===== src/rtl/counter_pkg.sv =====
`default_nettype none
// ============================================================================
//  Module      : counter_pkg
//  Description : Shared encodings and parameter legality check for the
//                modulo up/down counter slice.
//  Revision    : 1.0 - initial release
// ============================================================================
package counter_pkg;

    // Direction encodings driven on 'up'
    localparam logic DIR_UP   = 1'b1;
    localparam logic DIR_DOWN = 1'b0;

    // Mode encodings driven on 'oneshot'
    localparam logic MODE_FREE    = 1'b0;
    localparam logic MODE_ONESHOT = 1'b1;

    // A terminal count is legal when it is at least 1 and fits in WIDTH bits
    function automatic bit max_legal(input int width, input int max);
        longint lim;
        lim = (longint'(1) << width) - 1;
        return (max >= 1) && (longint'(max) <= lim);
    endfunction

endpackage : counter_pkg
`default_nettype wire


===== src/rtl/counter_next.sv =====
`default_nettype none
// ============================================================================
//  Module      : counter_next
//  Description : Combinational next-state for one enabled counting step.
//                Produces the stepped count, the wrap event, the one-shot
//                done flag and the terminal indication for the current
//                direction. Load/hold selection lives in the register stage.
//  Revision    : 1.0 - initial release
// ============================================================================
module counter_next
    import counter_pkg::*;
#(
    parameter int WIDTH = 4,
    parameter int MAX   = 15
) (
    input  logic [WIDTH-1:0] q,
    input  logic             up,
    input  logic             oneshot,
    input  logic             done,
    output logic [WIDTH-1:0] q_next,
    output logic             wrap_next,
    output logic             done_next,
    output logic             at_term
);

    localparam logic [WIDTH-1:0] c_max  = MAX[WIDTH-1:0];
    localparam logic [WIDTH-1:0] c_zero = '0;

    logic w_top;
    logic w_bot;

    // Step result assuming the enable is asserted on this edge
    always_comb begin
        w_top     = (q == c_max);
        w_bot     = (q == c_zero);
        at_term   = (up == DIR_UP) ? w_top : w_bot;
        q_next    = q;
        wrap_next = 1'b0;
        // done survives only while the one-shot mode remains selected
        done_next = done & (oneshot == MODE_ONESHOT);
        if ((oneshot == MODE_ONESHOT) && done) begin
            // Finished one-shot: count frozen until load/reset/mode change
            q_next    = q;
            done_next = 1'b1;
        end else if (at_term) begin
            if (oneshot == MODE_ONESHOT) begin
                q_next    = q;
                done_next = 1'b1;
            end else begin
                q_next    = (up == DIR_UP) ? c_zero : c_max;
                wrap_next = 1'b1;
            end
        end else begin
            q_next = (up == DIR_UP) ? (q + 1'b1) : (q - 1'b1);
        end
    end

endmodule : counter_next
`default_nettype wire


===== src/rtl/mod_updown_counter.sv =====
`default_nettype none
// ============================================================================
//  Module      : mod_updown_counter
//  Description : Modulo (0..MAX) up/down counter with synchronous load,
//                free-run/one-shot modes, registered wrap pulse, sticky done
//                flag and a combinational terminal-count output for
//                cascading stages through their enables.
//  Revision    : 1.0 - initial release
// ============================================================================
module mod_updown_counter
    import counter_pkg::*;
#(
    parameter int WIDTH = 4,
    parameter int MAX   = 15
) (
    input  logic             clk,
    input  logic             rst,
    input  logic             en,
    input  logic             up,
    input  logic             load,
    input  logic [WIDTH-1:0] load_val,
    input  logic             oneshot,
    output logic [WIDTH-1:0] q,
    output logic             tc,
    output logic             wrap,
    output logic             done
);

    localparam logic [WIDTH-1:0] c_max = MAX[WIDTH-1:0];

    // Reject terminal counts that are zero or do not fit in WIDTH bits
    if (!max_legal(WIDTH, MAX)) begin : g_bad_max
        $error("mod_updown_counter: MAX must satisfy 1 <= MAX <= 2**WIDTH-1");
    end

    logic [WIDTH-1:0] r_q;
    logic             r_wrap;
    logic             r_done;

    logic [WIDTH-1:0] w_q_next;
    logic             w_wrap_next;
    logic             w_done_next;
    logic             w_at_term;
    logic [WIDTH-1:0] w_load_clamped;

    counter_next #(
        .WIDTH (WIDTH),
        .MAX   (MAX)
    ) u_next (
        .q         (r_q),
        .up        (up),
        .oneshot   (oneshot),
        .done      (r_done),
        .q_next    (w_q_next),
        .wrap_next (w_wrap_next),
        .done_next (w_done_next),
        .at_term   (w_at_term)
    );

    // Out-of-range load values saturate to the terminal count
    always_comb begin
        w_load_clamped = (load_val > c_max) ? c_max : load_val;
    end

    // Register stage: reset beats load beats enable; otherwise hold
    always_ff @(posedge clk) begin
        if (rst) begin
            r_q    <= '0;
            r_wrap <= 1'b0;
            r_done <= 1'b0;
        end else if (load) begin
            r_q    <= w_load_clamped;
            r_wrap <= 1'b0;
            r_done <= 1'b0;
        end else if (en) begin
            r_q    <= w_q_next;
            r_wrap <= w_wrap_next;
            r_done <= w_done_next;
        end else begin
            r_wrap <= 1'b0;
            r_done <= r_done & (oneshot == MODE_ONESHOT);
        end
    end

    // Terminal count is raw (mode-independent) so the next stage can count on it
    assign tc   = en & w_at_term;
    assign q    = r_q;
    assign wrap = r_wrap;
    assign done = r_done;

endmodule : mod_updown_counter
`default_nettype wire

===== config.mk =====
export PLATFORM = asap7
export DESIGN_NAME = mod_updown_counter
export DESIGN_NICKNAME = d
export VERILOG_FILES = /design/src/rtl/counter_pkg.sv /design/src/rtl/counter_next.sv /design/src/rtl/mod_updown_counter.sv
export SDC_FILE = /design/constraint.sdc
export NUM_CORES = 1
export LEC_CHECK = 0
export BUFFER_PORTS_ARGS = -buffer_cell BUFx2_ASAP7_75t_R
export CAP_MARGIN = 15
export CORE_MARGIN = 1.2
export CORE_UTILIZATION = 56
export CORNER = WC
export CTS_BUF_LIST = BUFx4_ASAP7_75t_R
export DETAILED_ROUTE_END_ITERATION = 7
export GPL_ROUTABILITY_DRIVEN = 0
export GPL_TIMING_DRIVEN = 0
export HOLD_SLACK_MARGIN = 8.0
export PLACE_DENSITY = 0.79
export RECOVER_POWER = 50
export REMOVE_ABC_BUFFERS = 1
export SLEW_MARGIN = 20
export SYNTH_ARGS = -nofsm -noshare
export SYNTH_HDL_FRONTEND = slang
export SYNTH_HIERARCHICAL = 1
export SYNTH_MINIMUM_KEEP_SIZE = 0
export SYNTH_SLANG_ARGS = --single-unit

===== constraint.sdc =====
# times in ps, capacitances in fF
create_clock -name clk -period 510 [get_ports clk]
set_input_delay 51 -clock clk [delete_from_list [all_inputs] [get_ports clk]]
set_output_delay 51 -clock clk [all_outputs]
set_load 2 [all_outputs]

# Yosys cells after proc, flatten, opt, wreduce, memory -nomap -nowiden
# Index checks and enable logic that the tools add are counted.
dict set report word_totals {
  regBits 6
  out_inout_bits 7
  word_cells 31
}
dict set report op_classes {
  add_sub_neg 2
  reduce_logical 6
  n_mux 13
  n_bitwise 4
  eq_ne 3
}
# op count
set op_table {}
lappend op_table {{2-to-1 mux 4 bit} 7}
lappend op_table {{2-to-1 mux 1 bit} 6}
lappend op_table {{OR reduction 5 bit} 1}
lappend op_table {{adder 4 x 1 -> 4 bit, second input constant} 1}
lappend op_table {{equality test 4 bit, second input constant} 1}
lappend op_table {{zero test 4 bit} 1}
lappend op_table {{subtractor 4 x 1 -> 4 bit, second input constant} 1}
lappend op_table {{inequality test 3 bit, second input constant} 1}
lappend op_table {{AND reduction 3 bit} 1}
lappend op_table {{AND 1 bit} 2}
lappend op_table {{inequality test 2 bit, second input constant} 1}
lappend op_table {{inverter 1 bit} 2}
lappend op_table {{nonzero test 2 bit} 1}
lappend op_table {{OR reduction 2 bit} 1}
lappend op_table {{logical AND 1 bit} 1}

# Depth between registers and ports, before layout
# Gate-level depths: netlist of the first run.
dict set report depth {
  word_depth 6
  depth_mapped 9
}

# Cells and area by module
# Netlist of the first run, hierarchy kept.
# mod seq_area_each_um2 n_inst area_each_um2 cells_per_inst
set by_module_without_submodules {}
lappend by_module_without_submodules {counter_next 0.000 1 5.147 44}
lappend by_module_without_submodules {mod_updown_counter 1.750 1 4.636 41}

# Least setup slack after synthesis of the first run
# Ideal clock, no wire load.
dict set report synth_timing {
  path_kind {flip-flop to flip-flop}
  startpoint {reg r_q[0], in the netlist q[0]}
  endpoint {reg r_q[1], in the netlist q[1]}
  setup_time_ps 28.3
  arrival_ps 401.4
  path_slack_ps 80.3
  path_stages_with_launch 9
  path_buffers 1
  cell_sequence {DFFHQNx1 > INVx1 > BUFx6f > OR5x2 > OAI21x1 > AO32x1 > OR2x2 > AO21x1 > OA21x2}
}
dict set report synth_via {
  elab_chain_cells 6
  word_cells_on_any_way 12
}
# element line
set synth_rtl {}
lappend synth_rtl {{from (decl)} mod_updown_counter.sv:36} ;# logic [WIDTH-1:0] r_q;
lappend synth_rtl {{from (signal assigned)} mod_updown_counter.sv:72} ;# r_q <= w_load_clamped;
lappend synth_rtl {{from (signal assigned)} mod_updown_counter.sv:76} ;# r_q <= w_q_next;
lappend synth_rtl {{equality test 4 bit or zero test 4 bit (tied branches)} {counter_next.sv:34, counter_next.sv:35}}
lappend synth_rtl {{2-to-1 mux 1 bit *} counter_next.sv:36} ;# at_term = (up == DIR_UP) ? w_top : w_bot;
lappend synth_rtl {{net w_at_term} mod_updown_counter.sv:43} ;# logic w_at_term;
lappend synth_rtl {{2-to-1 mux 4 bit *} counter_next.sv:45} ;# end else if (at_term) begin
lappend synth_rtl {{2-to-1 mux 4 bit *} counter_next.sv:41} ;# if ((oneshot == MODE_ONESHOT) && done) begin
lappend synth_rtl {{net w_q_next[1]} mod_updown_counter.sv:40} ;# logic [WIDTH-1:0] w_q_next;
lappend synth_rtl {{2-to-1 mux 4 bit *} mod_updown_counter.sv:75} ;# end else if (en) begin
lappend synth_rtl {{2-to-1 mux 4 bit *} mod_updown_counter.sv:71} ;# end else if (load) begin
# Mark *: on every way through the listed nets, which the timed path passes. The rest lies on a longest branch. The select of a mux whose other input is x is not followed.
# A chain may end at the register's enable or synchronous reset.

# Worst setup path after layout of the first run
dict set report layout_timing {
  startpoint {reg r_q[0], in the netlist q[0]}
  endpoint {out tc}
}
dict set report layout_via {
  elab_chain_cells 3
  word_cells_on_any_way 4
}
# element line
set layout_rtl {}
lappend layout_rtl {{equality test 4 bit or zero test 4 bit (tied branches)} {counter_next.sv:34, counter_next.sv:35}}
lappend layout_rtl {{2-to-1 mux 1 bit *} counter_next.sv:36}
lappend layout_rtl {{net w_at_term} mod_updown_counter.sv:43}
lappend layout_rtl {{AND 1 bit *} mod_updown_counter.sv:86} ;# assign tc = en & w_at_term;
lappend layout_rtl {{to (decl)} mod_updown_counter.sv:24} ;# output logic tc,
# Mark *: on every way through the listed nets, which the timed path passes. The rest lies on a longest branch.

==> results of run 1 <==
[registers in the layout, summed over array words and instances (netlist names)]
register / count
q: 4
wrap: 1
done: 1
[Yosys cell counts, types with 2 or more instances]
cell type,count
AOI211x1,2
AND2x2,3
OR3x1,2
OA21x2,7
OAI21x1,2
DFFHQNx1,6
NOR2x1,7
BUFx4f,2
NAND3x1,3
INVx1,14
NAND2x1,3
AOI21x1,4
AO22x1,2
AND3x1,3
BUFx6f,5
OR2x2,2
AO21x1,6
[metrics by stage]
stage / setup WS [ps] / util / total power [W] / std cells / area (sq um)
2_1_floorplan: 77.8 / - / 0.0000238 / 76 / 8.66
3_3_place_gp: 68.0 / 0.686 / 0.0000277 / 120 / 10.6
3_5_place_dp: 63.5 / 0.686 / 0.0000279 / 120 / 10.6
4_1_cts: 33.2 / 0.706 / 0.0000397 / 123 / 10.9
5_1_grt: 17.3 / 0.706 / 0.0000410 / 123 / 10.9
6_report: 32.4 / 0.706 / 0.0000394 / 123 / 10.9
[final timing paths]
kind | end | slack (ps) | cells past startpoint
worst min register to register | done$_SDFF_PP0_ | 136 | 3
worst max-delay path | tc | 32 | 5
worst max register to register | q[2]$_SDFFE_PP0P_ | 64 | 8
worst min-delay path | q[2]$_SDFFE_PP0P_ | 37 | 3
[power breakdown]
part	internal (W)	switching, W
Combinational	0.00000728	0.00000792
Sequential	0.0000118	0.000000442
Clock	0.00000819	0.00000365
Total	0.0000273	0.0000120
[metal layers]
layer | track usage | up-vias | routed length (microns)
M1 | - | 305 | -
M4 | 0.0336 | 13 | 18
M7 | 0 | - | 0
M2 | 0.109 | 372 | 64
M5 | 0.0254 | 0 | 11
M6 | 0 | 0 | 0
M3 | 0.0921 | 40 | 73
[logic make-up after synthesis]
kind of cell / after synthesis
adder cells (fa/ha/maj): 1
AND/OR/NAND/NOR: 25
AO/OA/AOI/OAI: 29
flip-flops: 6
XOR/XNOR: 1
buffers and inverters: 23
[tightest hold or removal path: cells and delay by family]
family	cells	cell delay, ps
AO/OA/AOI/OAI	2	39
buffers and inverters	1	30
[final cells by class]
class,instances,share of cell area
sequential,6,0.160
inverter,14,0.0559
clock buffer,3,0.0280
multi-input combinational,56,0.575
timing repair buffer,16,0.107
tap,28,0.0746
==> key figures, run 1 <==
Status
  • Status: completed

Drt
  • Initial drt markers: 5
  • DR DRC count: 0
  • Total number of vias: 730
  • Routed len/inst: 1.36 microns
  • Vias per cell: 5.93
  • DRT Wirelength: 167 microns
  • Post-DRT Antenna Nets: 0
  • Pre-antenna DRT Iters: 2

CTS
  • Post-CTS setup buffer count: 0
  • CTS Buf Count: 3
  • CTS Sinks: 6
  • CTS hold repair buffers: 0
  • Resize count post-CTS: 0
  • TritonCTS clock tree: done
  • H-tree depth: 1
  • Root Driver: BUFx4
  • Max clock buf depth: 2
  • Worst-Skew Late Latency: 64 ps
  • Clock Pin Slew Worst Setup and Hold Paths: 17 ps

Hold path
  • Class of the worst hold path: in2reg
  • Hold_sp: rst

Timing
  • Actual slew at the worst max-slew pin: 157 ps
  • Fin crit share: 0.936
  • Final Hold Slack: 37.0 ps
  • # setup viols final: 0
  • Hold Violations, Final: 0
  • Final worst path period need: 478 ps
  • Unrepaired setup endpoints after global routing: no
  • Setup TNS Final: 0 ps
  • Slew Viols, Final: 0
  • Fmax: 2090 MHz
  • Clock skew: 1.28 ps
  • Slew Limit Headroom: 0.509

Floorplanning
  • Std-Cell Core Area: 15.5 sq um
  • Num ports: 17
  • Die area: 43.3 sq um
  • Chip Width: 6.58 microns
  • DIE HEIGHT: 6.58 microns
  • Row cnt: 14
  • Initial core utilization: 0.631

Synth
  • Flops & latches, synth: 6
  • Adder-cell area share of the yosys netlist: 0.0209
  • Share of the synthesized area in the top cell type: 0.179
  • Compound-Gate Fraction of Synth Area: 0.353
  • Sequential share of the synthesized area: 0.179
  • Synthesized instance count: 85
  • Avg Cell Area, Syn: 0.115 sq um
  • Post-synthesis cell type count: 29
  • Synth warnings: 33
  • Post-synth top flop: DFFHQNx1
  • Area leader, netlist: DFFHQNx1
  • Largest family of logic cells by synthesized area: compound AO/OA/AOI/OAI gates
  • Post-synthesis xor/xnor area fraction: 0.0164
  • Simple-Gate Fraction of Synth Area: 0.253
  • Share of flip-flops with an asynchronous set or reset: 0
  • Post-Syn Area: 9.78 sq um
  • Area contributors post-synth: DFFHQNx1 (18%), BUFx6f (7.5%), OA21x2 (7.3%)

Place
  • IO buf count: 16
  • DP HPWL: 133 microns

Setup path
  • CP Launch Point: q[0]$_SDFFE_PP0P_
  • Setup CP Type: reg2out
  • CP peak stage delay: 108 ps
  • Critical path endpoint category: primary output
  • Critical path fanouts, max: 12
  • Slowest stage cell, crit path: OR5x2
  • Worst EP required: 459 ps
  • Worst R2R Start: q[0]$_SDFFE_PP0P_
  • CP arrival: 427 ps
  • Worst path top cell family by delay: simple AND/OR/NAND/NOR gates
  • Worst setup SP type: flop
  • Worst-path cell chain: INVx1 -> OR5x2 -> OAI21x1 -> AND2x2 -> BUFx2
  • Crit path buf inv count: 2

Final layout
  • Most common cell after layout, fill and taps aside: BUFx2
  • Layout cell share with drive strength beyond 1: 0.389
  • Nets: 108
  • Fill cells: 102
  • Area of the multi-input gates: 6.30 sq um
  • N_diodes: 0
  • Seq. cell area: 1.75 sq um
  • Commonest cells after routing, fill and taps aside: BUFx2 (16), INVx1 (14), NOR2x1 (7), OA21x2 (7)
  • Layout area overhead: 11.9%

Run
  • MaxCap Viol Count: 0

GRT
  • Gr ovfl total: 0
  • Maximum number of pins on one net before global-route repair: 13
  • Total GRT Usage: 0.0526
  • Vias in the first global route: 708
  • First-pass GRT wire length: 282 microns

Pwr
  • PD cells: 3600 nW/um^2
  • Static Leakage: 119 nW
  • Max VDD drop: 0.00123 V
No activity file was read; power rests on OpenSTA's default activity.
==> run 2, diff against run 1 <==
- BUFFER_PORTS_ARGS: -buffer_cell BUFx2_ASAP7_75t_R -> unset
- CORE_UTILIZATION: 56 -> 60
- DONT_BUFFER_PORTS: unset -> 1
- PLACE_DENSITY: 0.79 -> 0.74
==> run 2 against run 1 <==
Against the previous run:
- total power decreased by 5.1%
- combinational power decreased by 13%
- sequential share of layout area increased by 1.0 points
- utilization decreased by 1.5 points
- clock-buffer cell count unchanged
- largest power group unchanged
- global-route usage about the same
- critical path depth increased by 4
- worst hold slack got worse by 27 ps
- die area decreased by 4.3%
- first-iteration DRC count unchanged
==> key figures, run 2 (synthesized netlist as in run 1, its figures left out) <==
Setup path
  • R2r setup slk: 22 ps (-41 ps)
  • Worst setup SP type: flop
  • Worst path top cell family by delay: compound AO/OA/AOI/OAI gates
  • Slowest stage cell, crit path: INVx1
  • Crit path buf inv count: 3 (+1)
  • Worst EP required: 571 ps (+112 ps)
  • Most used cell along the critical path: INVx1
  • Reg2reg end: q[2]$_SDFFE_PP0P_
  • Worst R2R Start: q[0]$_SDFFE_PP0P_
  • Critical path fanouts, max: 12 (unchanged)
  • Setup CP Type: reg2reg
  • CP arrival: 548 ps (+122 ps)
  • CP peak stage delay: 94 ps (-14 ps)
  • Worst-path cell chain: INVx1 -> FAx1 -> INVx1 -> OA211x2 -> NOR2x1 -> AO22x1 -> AO21x1 -> OA21x2 -> BUFx2
  • Worst reg-to-reg path cell count: 9 (+1)
  • Critical path endpoint category: flop

GRT
  • Maximum number of pins on one net before global-route repair: 13 (unchanged)
  • Gr ovfl total: 0 (unchanged)
  • Vias in the first global route: 702 (-0.85%)
  • First-pass GRT wire length: 288 microns (+2.1%)
  • Total GRT Usage: 0.0530 (+0.000395)

Run
  • MaxCap Viol Count: 0 (unchanged)

Timing
  • Fin crit share: 0.956 (+0.0199)
  • # setup viols final: 0 (unchanged)
  • Setup TNS Final: 0 ps (unchanged)
  • Hold Violations, Final: 0 (unchanged)
  • Slew Viols, Final: 0 (unchanged)
  • Clock skew: 1.51 ps (+0.231 ps)
  • Fmax: 2050 MHz (-2.1%)
  • Final worst path period need: 488 ps (+10.1 ps)
  • Actual slew at the worst max-slew pin: 180 ps (+22.3 ps)
  • Unrepaired setup endpoints after global routing: no
  • Slew Limit Headroom: 0.439 (-0.0695)

Final layout
  • Area of the multi-input gates: 6.30 sq um (unchanged)
  • Layout area overhead: 5.22%
  • Commonest cells after routing, fill and taps aside: INVx1 (14), NOR2x1 (7), OA21x2 (7), BUFx2 (7)
  • Layout cell share with drive strength beyond 1: 0.326 (-0.0639)
  • Largest register FFs: 4 (unchanged)
  • Most common cell after layout, fill and taps aside: INVx1
  • Seq. cell area: 1.75 sq um (unchanged)
  • N_diodes: 0 (unchanged)
  • Nets: 99 (-8.3%)
  • Fin cells: 114 (-7.3%)
  • Fill cells: 85 (-17%)

Drt
  • Vias per cell: 6.22 (+4.8%)
  • Pre-antenna DRT Iters: 2 (unchanged)
  • Post-DRT Antenna Nets: 0 (unchanged)
  • Routed len/inst: 1.39 microns (+2.1%)
  • Initial drt markers: 5 (unchanged)
  • DRT Wirelength: 158 microns (-5.4%)
  • M4 Wirelength: 13 microns (-28%)
  • DR DRC count: 0 (unchanged)
  • WL M2: 57 microns (-11%)
  • M3 WL: 74 microns (+1.4%)
  • Total number of vias: 709 (-2.9%)

Floorplanning
  • DIE HEIGHT: 6.44 microns (-2.2%)
  • Initial core utilization: 0.657 (+0.0259)
  • Num ports: 17 (unchanged)
  • Std-Cell Core Area: 14.9 sq um (-3.9%)
  • Die area: 41.4 sq um (-4.3%)
  • Chip Width: 6.44 microns (-2.2%)
  • Row cnt: 14 (unchanged)

CTS
  • Post-CTS setup buffer count: 0 (unchanged)
  • CTS Sinks: 6 (unchanged)
  • Max clock buf depth: 2 (unchanged)
  • CTS hold repair buffers: 7 (+7)
  • Worst-Skew Late Latency: 64 ps (about the same)
  • Root Driver: BUFx4
  • TritonCTS clock tree: done
  • Resize count post-CTS: 0 (unchanged)
  • CTS Buf Count: 3 (unchanged)
  • Clock Pin Slew Worst Setup and Hold Paths: 16 ps (about the same)
  • H-tree depth: 1 (unchanged)

Status
  • Status: completed

Place
  • DP HPWL: 120 microns (-9.9%)
  • Placed cell count: 104 (-13%)
  • IO buf count: 0 (-16)

Pwr
  • Static Leakage: 107 nW (-9.9%)
  • PD cells: 3640 nW/um^2 (+1.0%)
  • Max VDD drop: 0.00158 V (+29%)

Hold path
  • Class of the worst hold path: in2reg
  • Hold Path Sink: done$_SDFF_PP0_
  • Hold Path Stages: 2 (-1)
  • Hold_sp: load
[run 2: cell types whose count changed in the layout (fill, tap and decap cells not counted), sizes merged]
cell / delta
BUF: -9
[run 2: cell type report]
cell class	instances	share of cell area
inverters	14	0.0595
multi-input cells	56	0.612
well taps	28	0.0793
repair buffers	7	0.0496
flip-flops and latches	6	0.170
clock buffers	3	0.0297
[run 2: how the worst max path moves through the flow]
stage                            from  slack (ps)                end  depth (start not counted)
floorplan           q[0]$_SDFFE_PP0P_          78  q[2]$_SDFFE_PP0P_                          8
CTS                 q[0]$_SDFFE_PP0P_          22  q[2]$_SDFFE_PP0P_                          9
detailed placement  q[0]$_SDFFE_PP0P_          50  q[2]$_SDFFE_PP0P_                          8
global route        q[0]$_SDFFE_PP0P_         0.4  q[2]$_SDFFE_PP0P_                          9
global placement    q[0]$_SDFFE_PP0P_          49  q[2]$_SDFFE_PP0P_                          8
finish              q[0]$_SDFFE_PP0P_          22  q[2]$_SDFFE_PP0P_                          9
[run 2: report_power, final]
part           total [W]  internal [W]  switching [W]  leakage [nW]
clock network  0.0000119    0.00000819     0.00000366          4.95
logic          0.0000133    0.00000657     0.00000664          85.3
registers      0.0000123     0.0000118    0.000000438          16.5
total          0.0000374     0.0000266      0.0000107           107
[run 2: per-stage QoR]
stage                     setup slack [ps]  power [W]  instance area (sq um)  hold WS [ps]   util
after global routing                 0.411  0.0000389                   10.3          11.1  0.691
after detailed placement              50.4  0.0000248                   9.48          55.9  0.636
after floorplan                       77.8  0.0000238                   8.66          53.9      -
final                                 22.3  0.0000374                   10.3          10.4  0.691
after global placement                49.3  0.0000247                   9.48          55.5  0.636
after CTS                             22.2  0.0000375                   10.3          9.94  0.691
[run 2: routing by layer]
| layer | GRT usage | share of wire |
|---|---|---|
| M3 | 0.102 | 0.47 |
| M2 | 0.104 | 0.36 |
| M6 | 0 | 0 |
| M4 | 0.0343 | 0.082 |
| M5 | 0.0197 | 0.082 |
| M7 | 0 | 0 |
[run 2: worst register-to-register path: stages, from the launching register on]
cell	delay, ps
DFFHQNx1	84
INVx1	94
FAx1	76
INVx1	31
OA211x2	46
NOR2x1	15
AO22x1	42
AO21x1	32
OA21x2	36
BUFx2	28
==> run 3, diff against run 2 <==
- ABC_AREA: unset -> 1
==> run 3 against run 2 <==
Against the previous run:
- utilization decreased by 1.0 points
- critical path type is now reg2out
- critical path depth decreased by 4
- sequential power about the same
- maximum frequency increased by 14%
- global-route usage increased by 0.29 points
- die area increased by 6.1%
- clock-buffer cell count unchanged
- critical endpoint is now tc
- worst hold slack improved by 2.0 ps
- largest cell class unchanged
==> key figures, run 3 <==
Status
  • Status: completed

Final layout
  • N_diodes: 0 (unchanged)
  • Area of the multi-input gates: 7.49 sq um (+19%)
  • Commonest cells after routing, fill and taps aside: INVx1 (14), AOI21x1 (13), NAND2x1 (10), NOR2x1 (8)
  • Nets: 108 (+9.1%)
  • Most common cell after layout, fill and taps aside: INVx1
  • Layout area overhead: 6.79%
  • Layout cell share with drive strength beyond 1: 0.305 (-0.0203)
  • Seq. cell area: 1.75 sq um (unchanged)
  • Largest register FFs: 4 (unchanged)
  • Fill cells: 100 (+18%)

Timing
  • Final worst path period need: 426 ps (-61.6 ps)
  • # setup viols final: 0 (unchanged)
  • Fmax: 2350 MHz (+14%)
  • Slew Viols, Final: 0 (unchanged)
  • Fin crit share: 0.836 (-0.121)
  • Setup TNS Final: 0 ps (unchanged)
  • Clock skew: 1.31 ps (-0.204 ps)
  • Unrepaired setup endpoints after global routing: no
  • Hold Violations, Final: 0 (unchanged)
  • Actual slew at the worst max-slew pin: 163 ps (-16.9 ps)
  • Slew Limit Headroom: 0.492 (+0.0527)

Pwr
  • Sw Ratio: 0.334 (+0.0475)
  • Post-layout total power: 0.0000420 W (+12%)
  • Pint: 0.0000278 W (+4.7%)
  • Clk pwr share: 0.281 (-0.036)
  • Max VDD drop: 0.00197 V (+25%)
  • PD cells: 3660 nW/um^2 (+0.75%)
  • Logic pwr share: 0.429 (+0.074)
  • Static Leakage: 120 nW (+12%)
  • Sequential power share: 0.290 (-0.038)
  • Net load switching power: 0.0000140 W (+31%)

Place
  • IO buf count: 0 (unchanged)
  • DP HPWL: 147 microns (+23%)

Setup path
  • Worst reg-to-reg path cell count: 9 (unchanged)
  • Worst setup SP type: flop
  • Reg2reg end: q[1]$_SDFFE_PP0P_
  • Worst EP required: 459 ps (-112 ps)
  • Critical path endpoint category: primary output
  • R2r setup slk: 89 ps (+67 ps)
  • Worst R2R Start: q[3]$_SDFFE_PP0P_
  • CP arrival: 375 ps (-173 ps)
  • Critical path fanouts, max: 6 (-6)
  • Setup CP Type: reg2out

Drt
  • Total number of vias: 697 (-1.7%)
  • Initial drt markers: 5 (unchanged)
  • Post-DRT Antenna Nets: 0 (unchanged)
  • Routed len/inst: 1.39 microns (+0.44%)
  • DRT Wirelength: 174 microns (+10%)
  • Pre-antenna DRT Iters: 2 (unchanged)
  • Vias per cell: 5.58 (-10%)
  • DR DRC count: 0 (unchanged)

Synth
  • Post-synth top flop: DFFHQNx1
  • Post-synthesis xor/xnor area fraction: 0.0462 (+0.0298)
  • Largest family of logic cells by synthesized area: simple AND/OR/NAND/NOR gates
  • Synth warnings: 33 (unchanged)
  • Area leader, netlist: DFFHQNx1
  • Adder-cell area share of the yosys netlist: 0.0190 (-0.00184)
  • Share of the synthesized area in the top cell type: 0.163 (-0.0158)
  • Avg Cell Area, Syn: 0.118 sq um (+2.5%)
  • Synth cell count leaders: AOI21x1 (13), INVx1 (11), NAND2x1 (10)
  • Synthesized instance count: 91 (+7.1%)
  • Share of flip-flops with an asynchronous set or reset: 0 (unchanged)
  • Post-synthesis cell type count: 26 (-10%)
  • Flops & latches, synth: 6 (unchanged)
  • Compound-Gate Fraction of Synth Area: 0.269 (-0.0842)
  • Simple-Gate Fraction of Synth Area: 0.364 (+0.111)
  • Area contributors post-synth: DFFHQNx1 (16%), AOI21x1 (14%), NAND2x1 (8.2%)
  • Post-Syn Area: 10.7 sq um (+9.7%)
  • Sequential share of the synthesized area: 0.163 (-0.0158)
  • Top-count cell post-synth: AOI21x1

CTS
  • Root Driver: BUFx4
  • Clock Pin Slew Worst Setup and Hold Paths: 16 ps (about the same)
  • CTS Buf Count: 3 (unchanged)
  • H-tree depth: 1 (unchanged)
  • Max clock buf depth: 2 (unchanged)
  • CTS Sinks: 6 (unchanged)
  • Worst-Skew Late Latency: 64 ps (about the same)
  • TritonCTS clock tree: done

GRT
  • Gr ovfl total: 0 (unchanged)
  • Maximum number of pins on one net before global-route repair: 11 (-2)
  • First-pass GRT wire length: 307 microns (+6.6%)
  • Vias in the first global route: 747 (+6.4%)
  • Total GRT Usage: 0.0559 (+0.00292)

Floorplanning
  • Std-Cell Core Area: 16.8 sq um (+13%)
  • Die area: 43.9 sq um (+6.1%)
  • Num ports: 17 (unchanged)
  • Row cnt: 15 (+1)
  • Chip Width: 6.63 microns (+3.0%)
  • DIE HEIGHT: 6.63 microns (+3.0%)
  • Initial core utilization: 0.637 (-0.0193)

Hold path
  • Hold_sp: load
  • Hold Path Stages: 3 (+1)
  • Class of the worst hold path: in2reg
  • Hold Path Sink: q[2]$_SDFFE_PP0P_

Run
  • MaxCap Viol Count: 0 (unchanged)
## run 3: per-stage QoR
step           utilization  instances  worst slack (ps)  cell area, sq um  hold WS (ps)
2_1_floorplan            -         88               134              10.1          42.3
3_3_place_gp         0.651        118               112              11.0          43.0
3_5_place_dp         0.651        118               109              11.0          43.1
4_1_cts              0.687        125               105              11.6          12.5
5_1_grt              0.681        125              66.9              11.5          16.5
6_report             0.681        125              83.9              11.5          12.3
## run 3: critical path, stage by stage, from the launching register on
cell      delay, ps
DFFHQNx1         73
INVx1            71
NOR2x2           44
AOI21x1          38
NOR2x2           40
AND2x2           43
## run 3: worst max-delay path by stage
| stage | slack, ps | to | depth (start not counted) | from |
|---|---|---|---|---|
| after CTS | 105 | tc | 5 | q[1]$_SDFFE_PP0P_ |
| after global placement | 112 | q[1]$_SDFFE_PP0P_ | 9 | q[1]$_SDFFE_PP0P_ |
| after floorplan | 134 | q[1]$_SDFFE_PP0P_ | 9 | q[1]$_SDFFE_PP0P_ |
| after global routing | 67 | tc | 5 | q[3]$_SDFFE_PP0P_ |
| final | 84 | tc | 5 | q[3]$_SDFFE_PP0P_ |
| after detailed placement | 109 | q[1]$_SDFFE_PP0P_ | 9 | q[1]$_SDFFE_PP0P_ |
## run 3: cell families (layout without fill, tap and decap cells)
group	Yosys count	count (layout)
AO/OA/AOI/OAI	25	25
AND/OR/NAND/NOR	37	37
adder cells (fa/ha/maj)	1	1
XOR/XNOR	3	3
flip-flops	6	6
buffers and inverters	19	23
## run 3: cell type report
class | count | share of cell area
tap | 30 | 0.0763
clock buffer | 3 | 0.0267
timing repair buffer | 4 | 0.0254
inverter | 16 | 0.0649
multi-input combinational | 66 | 0.654
sequential | 6 | 0.153
## run 3: power by group through the flow
stage / clock network, W / registers (W) / logic (W)
floorplan: 0 / 0.0000127 / 0.0000161
global placement: 0 / 0.0000127 / 0.0000172
detailed placement: 0 / 0.0000127 / 0.0000174
CTS: 0.0000119 / 0.0000124 / 0.0000182
global route: 0.0000122 / 0.0000122 / 0.0000192
finish: 0.0000118 / 0.0000122 / 0.0000180
## run 3: metal layers
layer	share of wire	track usage	wire length [microns]	vias up
M1	-	-	-	289
M2	0.34	0.113	59	356
M7	0	0	0	-
M5	0.057	0.0121	10	0
M4	0.11	0.0245	19	15
M6	0	0	0	0
M3	0.49	0.121	85	37
## run 3: what timing repair did
action,CTS,global route
gates resized for setup,0,0
endpoints found under the hold margin,6,0
hold buffers,4,0
setup buffers,0,0
